### src/rtl/hazard_ctrl.sv
// -----------------------------------------------------------------------------
// hazard_ctrl
//
// Pipeline hazard controller for the 5-stage core. It resolves three kinds of
// hazard and turns them into datapath controls:
//   * RAW hazards on execute-stage sources, resolved by forwarding from the
//     memory or writeback stage (memory stage wins, x0 is never forwarded).
//   * Load-use hazards, resolved by stalling F/D for one cycle and bubbling E.
//   * Taken branches/jumps in execute, resolved by flushing D and E.
// Multi-cycle execute operations (mul/div/CSR) are sequenced by a small
// IDLE/BUSY FSM that holds F/D/E until the unit reports done or a timeout
// forces the pipeline to move on.
//
// Parameters
//   RD_SRC_MEM   rd_write_src encoding meaning "rd loaded from data memory"
//   MC_TIMEOUT   max BUSY cycles before forced release (>= 2)
//   CNT_W        width of the stall performance counter
//
// Ports
//   clk, rst                     clock, synchronous active-high reset
//   rs1_d, rs2_d                 sources of the instruction in decode
//   rs1_e, rs2_e, rd_e           sources / destination in execute
//   rd_write_e, rd_write_src_e   execute writes rd, and from where
//   pc_write_e                   execute redirects the PC
//   mc_start_e, mc_done          multi-cycle op present / result valid pulse
//   rd_m, rd_write_m             memory-stage destination and write enable
//   rd_w, rd_write_w             writeback-stage destination and write enable
//   forwarding_rs1_e/rs2_e       00 regfile, 01 rd_data_w, 10 alu_res_m
//   stall_f, stall_d, stall_e    hold fetch / decode / execute registers
//   flush_d, flush_e             bubble decode / execute registers
//   mc_busy, mc_timeout          FSM in BUSY / one-cycle forced-release pulse
//   stall_cycles                 wrapping count of cycles with stall_f = 1
// -----------------------------------------------------------------------------
module hazard_ctrl #(
    parameter logic [1:0] RD_SRC_MEM = 2'b01,
    parameter int         MC_TIMEOUT = 64,
    parameter int         CNT_W      = 32
) (
    input  logic             clk,
    input  logic             rst,
    input  logic [4:0]       rs1_d,
    input  logic [4:0]       rs2_d,
    input  logic [4:0]       rs1_e,
    input  logic [4:0]       rs2_e,
    input  logic [4:0]       rd_e,
    input  logic             rd_write_e,
    input  logic [1:0]       rd_write_src_e,
    input  logic             pc_write_e,
    input  logic             mc_start_e,
    input  logic             mc_done,
    input  logic [4:0]       rd_m,
    input  logic [4:0]       rd_w,
    input  logic             rd_write_m,
    input  logic             rd_write_w,
    output logic [1:0]       forwarding_rs1_e,
    output logic [1:0]       forwarding_rs2_e,
    output logic             stall_f,
    output logic             stall_d,
    output logic             stall_e,
    output logic             flush_d,
    output logic             flush_e,
    output logic             mc_busy,
    output logic             mc_timeout,
    output logic [CNT_W-1:0] stall_cycles
);

    typedef enum logic {
        IDLE = 1'b0,
        BUSY = 1'b1
    } mc_state_t;

    // The busy counter only has to reach MC_TIMEOUT-1.
    localparam int              BSY_W    = $clog2(MC_TIMEOUT);
    localparam logic [BSY_W-1:0] BSY_LAST = BSY_W'(MC_TIMEOUT - 1);

    mc_state_t        state_q, state_d;
    logic [BSY_W-1:0] bsy_cnt_q, bsy_cnt_d;
    logic             mc_timeout_q, mc_timeout_d;
    logic [CNT_W-1:0] stall_cycles_q, stall_cycles_d;

    logic mc_hold;
    logic load_use;
    logic [1:0] fwd_rs1, fwd_rs2;

    // Multi-cycle sequencer next-state logic. mc_hold is asserted only while
    // the op is genuinely still outstanding: a zero-latency op (start and done
    // together in IDLE) never holds, and the cycle that sees mc_done or the
    // last allowed busy count releases the pipeline on its closing edge.
    always_comb begin
        state_d      = state_q;
        bsy_cnt_d    = bsy_cnt_q;
        mc_timeout_d = 1'b0;
        mc_hold      = 1'b0;
        case (state_q)
            IDLE: begin
                if (mc_start_e && !mc_done) begin
                    mc_hold   = 1'b1;
                    state_d   = BUSY;
                    bsy_cnt_d = '0;
                end
            end
            BUSY: begin
                bsy_cnt_d = bsy_cnt_q + BSY_W'(1);
                if (mc_done) begin
                    state_d = IDLE;
                end else if (bsy_cnt_q == BSY_LAST) begin
                    state_d      = IDLE;
                    mc_timeout_d = 1'b1;
                end else begin
                    mc_hold = 1'b1;
                end
            end
            default: begin
                state_d = IDLE;
            end
        endcase
    end

    // Forwarding selects and load-use detection. The memory stage holds the
    // younger result, so it is checked first; register x0 is hardwired to
    // zero and must never be forwarded.
    always_comb begin
        fwd_rs1 = 2'b00;
        fwd_rs2 = 2'b00;
        if (rd_write_m && (rd_m != 5'd0) && (rd_m == rs1_e)) begin
            fwd_rs1 = 2'b10;
        end else if (rd_write_w && (rd_w != 5'd0) && (rd_w == rs1_e)) begin
            fwd_rs1 = 2'b01;
        end
        if (rd_write_m && (rd_m != 5'd0) && (rd_m == rs2_e)) begin
            fwd_rs2 = 2'b10;
        end else if (rd_write_w && (rd_w != 5'd0) && (rd_w == rs2_e)) begin
            fwd_rs2 = 2'b01;
        end
        load_use = rd_write_e && (rd_write_src_e == RD_SRC_MEM) &&
                   (rd_e != 5'd0) && ((rd_e == rs1_d) || (rd_e == rs2_d));
    end

    // Pipeline control outputs. A multi-cycle hold outranks everything; a
    // redirect squashes the decode instruction, so a load-use hazard against
    // it is moot and only the execute bubble remains. Reset forces every
    // control to its quiet value.
    always_comb begin
        forwarding_rs1_e = 2'b00;
        forwarding_rs2_e = 2'b00;
        stall_f          = 1'b0;
        stall_d          = 1'b0;
        stall_e          = 1'b0;
        flush_d          = 1'b0;
        flush_e          = 1'b0;
        if (!rst) begin
            forwarding_rs1_e = fwd_rs1;
            forwarding_rs2_e = fwd_rs2;
            stall_e          = mc_hold;
            stall_f          = mc_hold || (load_use && !pc_write_e);
            stall_d          = mc_hold || (load_use && !pc_write_e);
            flush_e          = !mc_hold && (pc_write_e || load_use);
            flush_d          = !mc_hold && pc_write_e;
        end
    end

    // Stall performance counter, wrapping naturally at 2^CNT_W.
    always_comb begin
        stall_cycles_d = stall_cycles_q + CNT_W'(stall_f);
    end

    // State registers. Reset mid-BUSY simply returns to IDLE without
    // raising a timeout pulse.
    always_ff @(posedge clk) begin
        if (rst) begin
            state_q        <= IDLE;
            bsy_cnt_q      <= '0;
            mc_timeout_q   <= 1'b0;
            stall_cycles_q <= '0;
        end else begin
            state_q        <= state_d;
            bsy_cnt_q      <= bsy_cnt_d;
            mc_timeout_q   <= mc_timeout_d;
            stall_cycles_q <= stall_cycles_d;
        end
    end

    assign mc_busy      = (state_q == BUSY);
    assign mc_timeout   = mc_timeout_q;
    assign stall_cycles = stall_cycles_q;

endmodule

### config.mk
export PLATFORM = ihp-sg13g2
export DESIGN_NAME = hazard_ctrl
export DESIGN_NICKNAME = d
export VERILOG_FILES = /design/src/rtl/hazard_ctrl.sv
export SDC_FILE = /design/constraint.sdc
export NUM_CORES = 1
export LEC_CHECK = 0
export BUFFER_PORTS_ARGS = -buffer_cell sg13g2_buf_2
export CORE_ASPECT_RATIO = 0.5
export CORE_MARGIN = 24
export CORE_UTILIZATION = 36
export CTS_CLUSTER_SIZE = 8
export DETAILED_ROUTE_END_ITERATION = 10
export GPL_TIMING_DRIVEN = 0
export MAX_ROUTING_LAYER = Metal4
export PLACE_DENSITY = 0.56
export REMOVE_ABC_BUFFERS = 1
export SETUP_SLACK_MARGIN = 0.1
export SYNTH_ARGS = -nofsm -noshare
export SYNTH_HDL_FRONTEND = slang
export SYNTH_SLANG_ARGS = --single-unit
### constraint.sdc
create_clock -name clk -period 2.4 [get_ports clk]
set_input_delay 0.6 -clock clk [delete_from_list [all_inputs] [get_ports clk]]
set_output_delay 0.6 -clock clk [all_outputs]
set_load 0.01 [all_outputs]
==> results of run 1 <==
[sequential cells by signal, indices dropped and copies added, names as in the netlist]
name          count
mc_busy           1
mc_timeout        1
stall_cycles     32
bsy_cnt_q         6
[cell families after synthesis]
kind of cell	after synthesis	share of synthesized area, %
buffers and inverters	40	6.99
AOI/OAI and AO/OA	62	13.5
muxes	5	1.86
and+or+nand+nor	137	27.2
xor gates and xnor gates	34	10.1
other	1	0.149
DFF	40	40.2
[synth_stat cells, drive strengths merged, types with 4 or more instances]
| cell type | instances | share of area, % |
|---|---|---|
| nand2 | 8 | 1.2 |
| nor2 | 23 | 3.4 |
| or4 | 4 | 1.2 |
| nand2b | 9 | 1.8 |
| o21ai | 11 | 2.0 |
| nor4 | 9 | 2.2 |
| nor2b | 11 | 2.0 |
| buf | 16 | 4.3 |
| dfrbpq | 40 | 40 |
| nand3 | 30 | 5.6 |
| and3 | 6 | 1.6 |
| a21o | 26 | 6.8 |
| xnor2 | 9 | 2.7 |
| nor3 | 8 | 1.5 |
| inv | 24 | 2.7 |
| nand3b | 4 | 1.0 |
| xor2 | 25 | 7.4 |
| a21oi | 24 | 4.5 |
| and4 | 8 | 2.4 |
| and2 | 13 | 2.4 |
| mux2 | 5 | 1.9 |
[layer usage]
| metal | track usage, % | vias up |
|---|---|---|
| Metal1 | - | 1390 |
| Metal2 | 13.0 | 1094 |
| Metal3 | 8.68 | 31 |
| Metal4 | 0.0628 | 0 |
| Metal5 | - | - |
[power groups by stage]
stage | Clock, W | Sequential (W) | Combinational [W]
after floorplan | 0 | 0.000920 | 0.0000516
after global placement | 0 | 0.000920 | 0.000105
after detailed placement | 0 | 0.000919 | 0.000114
after CTS | 0.000465 | 0.000911 | 0.000115
after global routing | 0.000495 | 0.000911 | 0.000133
final | 0.000449 | 0.000911 | 0.000121
[area by class of cell]
| cell class | count | area share, % |
|---|---|---|
| inverters | 24 | 2.11 |
| clock buffers | 9 | 3.43 |
| tie cells | 40 | 4.69 |
| repair buffers | 117 | 16.4 |
| flip-flops and latches | 40 | 31.6 |
| multi-input cells | 238 | 41.7 |
[worst max path at each step]
stage	slack (ns)	endpoint	cells after the start
global route	0.07	stall_cycles[13]	12
global placement	-1.23	stall_cycles[13]	7
CTS	0.07	stall_cycles[13]	12
detailed placement	-0.16	stall_cycles[13]	12
finish	0.21	stall_d	9
floorplan	-0.16	stall_cycles[13]	6
[metrics by stage]
stage	cells	total power, W
floorplan	342	0.000971
global placement	429	0.00102
detailed placement	452	0.00103
CTS	461	0.00149
global route	468	0.00154
finish	468	0.00148
[critical path: stages]
cell     delay [ns]
buf_2          0.05
nor2b_1        0.11
nor2b_1        0.16
buf_2          0.15
nor2_1         0.07
o21ai_1        0.07
buf_2          0.15
nor2b_2        0.13
buf_2          0.10
[what timing repair did]
| item | in CTS | in global routing |
|---|---|---|
| resized for setup | 2 | 6 |
| setup buffers | 0 | 7 |
| endpoints found under the setup margin | 3 | 17 |
| pin swaps | 0 | 3 |
| hold buffers | 0 | 0 |
==> flow_summary.toml, run 1 <==
[outcome]
run_status = "finished clean"

[critical_path]
r2r_slack_ns = 0.63
r2r_end = "stall_cycles[13]"
r2r-start = "stall_cycles[0]"
startpoint_type = "primary input"
crit_type = "primary input to output pin"
end_kind = "output pin"
arrival_ns = 1.59
required_ns = 1.80
crit_fanout = 8
r2r_cells = 9
cp-startpoint = "mc_start_e"

[power]
internal-power_w = 0.00124
power_switching_w = 0.000239
swShare_pct = 16.2
vdd_drop_max_uv = 3490
comb_power_share_pct = 8.2
p_leak_nw = 451
p_per_area_nw_per_um2 = 239
p_seq_share_pct = 61.5
clockPowerShare_pct = 30.3

[clocking]
numCtsBuffers = 9
cts_tree = "done"
clk_pin_slew_ns = 0.03
clockBufferDepth = 2
cts_max_level = 3
root_buffer = "buf_8"
clkLatencyLatePin_ns = 0.17
clkSinkCount = 40

[logic_synthesis]
synth_warnings = 1
syn_inst = 319
syn_avg_cell_area_um2 = 15.3
ys_seq_elements = 40
synth_cell_types = 32
yosysSeqAreaShare_pct = 40.2
ys.flop_type = "dfrbpq_1"
netlist_area_um2 = 4880

[detailed_routing]
wl_metal4_um = 169
drtAntennaViolNets = 0
wire_per_inst_um = 24.1
top_layer_used = "Metal4"
drc = 0
wl_metal3_mm = 4.94
dr.pass1.iters = 4
dr.first_iter.drc_count = 163
vias = 2515
viasPerCell = 5.37
drt-metal2-wl_mm = 6.19
drt-total-wl_mm = 11.3

[timing]
rsz0062_at_grt = "false"
drv_fanout = 0
tightest_slew_ns = 0.280
slew_headroom_pct = 88.8
setup_viol = 0
setup_tns_ns = 0
slew_viol_final = 0
hold_violations = 0
setup_ws_ns = 0.212
finalCriticalPeriod_ns = 2.19
hold_slack_ns = 0.319
fmax_mhz = 457
post-route-period-util_pct = 91.2
clock_skew_ns = 0.00312

[floorplan]
die_w_um = 213
die_h_um = 130
num_rows = 21
core_um2 = 13000
start_util_pct = 37.4
n_tap_cell = 0
dieArea_um2 = 27700
ioPinCount = 88

[min_path]
hold_path.class = "flip-flop to flip-flop"
min_path_cells = 1
min_from = "stall_cycles[5]"
hold-path-endpoint = "stall_cycles[5]"

[cells_and_area]
final_nets = 515
layout_commonest_cell = "buf_2"
mostFrequentLayoutCells = "buf_2, dfrbpq_1, tiehi"
fill_cells = 803
final-seq-area_um2 = 1960
area_delta_synth_final_pct = 26.9
drive_gt1_share_pct = 23.1
multiInputGateArea_um2 = 2580
design_area_um2 = 6190
finish.utilization_pct = 47.5
antenna_cells = 0

[grt]
grt_start_max_net_pins = 9
grtUsageTotal_pct = 7.38
grt_pass1_vias = 2630
gr-total-overflow = 0
antenna_found_initial = 0
grt_pass1_wl_mm = 17.1

[job]
drv_cap = 0

[placed_design]
numPortBuffers = 87
placed_area_um2 = 5910
finalWeightedCongestion = 0.779
post-place-ws_ns = -0.157
dp_hpwl_mm = 9.21
Power figures use the tool's default switching activity.
==> run 2: changes to the inputs <==
--- a/config.mk
+++ b/config.mk
@@ -8,12 +8,12 @@
 export BUFFER_PORTS_ARGS = -buffer_cell sg13g2_buf_2
 export CORE_ASPECT_RATIO = 0.5
 export CORE_MARGIN = 24
-export CORE_UTILIZATION = 36
+export CORE_UTILIZATION = 54
 export CTS_CLUSTER_SIZE = 8
 export DETAILED_ROUTE_END_ITERATION = 10
 export GPL_TIMING_DRIVEN = 0
 export MAX_ROUTING_LAYER = Metal4
-export PLACE_DENSITY = 0.56
+export PLACE_DENSITY = 0.81
 export REMOVE_ABC_BUFFERS = 1
 export SETUP_SLACK_MARGIN = 0.1
 export SYNTH_ARGS = -nofsm -noshare
==> run 2 against run 1 <==
  * Clock-buffer cell count unchanged
  * Setup slack worse by 0.035 ns
  * Critical path depth up 3
  * Cell area down 2.1%
  * Sequential power about the same
  * Fmax down 1.6%
  * Die area down 24%
  * Global-route usage up 2.3 points
  * Largest cell class unchanged
  * Highest routed layer unchanged
  * Routed wire length down 2.5%
  * Clock skew about the same
  * Combinational power about the same
  * Critical path type is now primary input to flip-flop
  * Utilization up 23 points
==> flow_summary.toml, run 2 (synthesis results as in run 1) <==
[outcome]
run_status = "finished clean"

[clocking]
cts_max_level = 3
clkLatencyLatePin_ns = 0.22
cts_tree = "done"
numCtsBuffers = 9
clockBufferDepth = 2
clkSinkCount = 40
clk_pin_slew_ns = 0.04
ctsHoldBuffers = 0
root_buffer = "buf_4"

[critical_path]
required_ns = 2.51
r2r-start = "stall_cycles[1]"
end_kind = "flip-flop"
crit_type = "primary input to flip-flop"
path_cells = "buf_2 -> buf_1 -> buf_1 -> nand2b_2 -> nor4_2 -> nand3b_1 -> o21ai_1 -> buf_1 -> buf_2 -> buf_2 -> and4_1 -> mux2_1"
r2r_slack_ns = 0.55
r2r_end = "stall_cycles[13]"
slowest_delay_ns = 0.17
r2r_cells = 9
arrival_ns = 2.33
cp-startpoint = "rst"
startpoint_type = "primary input"
critical_path.slowest_cell = "nand2b_2"
crit_fanout = 8

[power]
p_per_area_nw_per_um2 = 216
p_leak_nw = 191
power.total_w = 0.00131
vdd_drop_max_uv = 4220

[timing]
rsz0062_at_grt = "false"
fmax_mhz = 450
finalCriticalPeriod_ns = 2.22
slew_viol_final = 0
post-route-period-util_pct = 92.6
tightest_slew_ns = 0.272
hold_slack_ns = 0.329
setup_viol = 0
hold_violations = 0
clock_skew_ns = 0.00268
drv_fanout = 0
slew_headroom_pct = 89.1

[min_path]
min_from = "stall_cycles[5]"
min_path_cells = 1
hold-path-endpoint = "stall_cycles[5]"
hold_path.class = "flip-flop to flip-flop"

[detailed_routing]
vias = 2649
dr.pass1.iters = 4
wire_per_inst_um = 23.8
drc = 0
drtAntennaViolNets = 0
drt-total-wl_mm = 11.0
dr.first_iter.drc_count = 170
viasPerCell = 5.72

[floorplan]
num_rows = 17
die_h_um = 115
ioPinCount = 88
start_util_pct = 56.5
core_um2 = 8640
n_tap_cell = 0
dieArea_um2 = 21000
die_w_um = 182

[grt]
gr-total-overflow = 0
grt_pass1_vias = 2600
grt_pass1_wl_mm = 17.0
antenna_found_initial = 0
grtUsageTotal_pct = 9.65
grt_start_max_net_pins = 9

[cells_and_area]
layout_commonest_cell = "buf_2"
mostFrequentLayoutCells = "buf_2, dfrbpq_1, tiehi"
drive_gt1_share_pct = 22.5
area_delta_synth_final_pct = 24.2
final_nets = 510
largest_register_ffs = 32
antenna_cells = 0

[job]
drv_cap = 0

[placed_design]
dp_hpwl_mm = 9.07
numPortBuffers = 87
finalWeightedCongestion = 0.778
## run 2: changes by cell type in the layout (fill, tap and decap cells not counted), sizes merged
| cell | previous run | this run |
|---|---|---|
| buf | 126 | 121 |
## run 2: critical path, delay by kind of cell
| family | cells | cell delay [ns] |
|---|---|---|
| compound gates | 1 | 0.15 |
| simple gates | 4 | 0.65 |
| mux | 1 | 0.16 |
| buf+inv | 6 | 0.76 |
## run 2: timing repair
action / CTS / global route
gates resized for setup: 1 / 3
endpoints found under the setup margin: 2 / 3
setup buffers: 0 / 3
pin swaps: 0 / 2
hold endpoints to repair: 0 / 0
## run 2: worst max-delay path by stage
| stage | to | slack, ns | depth (start not counted) |
|---|---|---|---|
| detailed placement | stall_cycles[13] | -0.11 | 12 |
| floorplan | stall_cycles[13] | -0.16 | 6 |
| finish | stall_cycles[13] | 0.18 | 12 |
| global route | stall_cycles[13] | 0.06 | 12 |
| CTS | stall_cycles[13] | 0.13 | 12 |
| global placement | stall_cycles[13] | -1.06 | 7 |
## run 2: per-stage QoR
step | worst slack, ns | utilization, % | cells | setup TNS, ns | cell area, um^2
3_5_place_dp | -0.108 | 68.3 | 451 | -0.108 | 5900
6_report | 0.177 | 70.2 | 463 | 0 | 6060
4_1_cts | 0.132 | 69.9 | 460 | 0 | 6030
3_3_place_gp | -1.06 | 66.5 | 429 | -21.65 | 5740
2_1_floorplan | -0.160 | - | 342 | -0.437 | 4950
5_1_grt | 0.0567 | 70.2 | 463 | 0 | 6060
## run 2: cell type report
type,count,area [um^2]
fill,422,2580
multi-input combinational,238,2570
sequential,40,1960
timing repair buffer,112,978
tie,40,290
clock buffer,9,131
inverter,24,131
## run 2: power breakdown
| part | internal (W) | switching [W] | total [W] |
|---|---|---|---|
| Clock | 0.000137 | 0.000147 | 0.000285 |
| Combinational | 0.0000565 | 0.0000619 | 0.000118 |
| Sequential | 0.000905 | 0.00000292 | 0.000908 |
| Total | 0.00110 | 0.000212 | 0.00131 |
## run 2: metal layers
metal	track usage, %	wire (um)	share of wire, %	vias to the layer above
Metal4	0	466	4.2	0
Metal3	10.4	4600	42	96
Metal5	-	0	0	-
Metal1	-	-	-	1377
Metal2	18.4	5960	54	1176
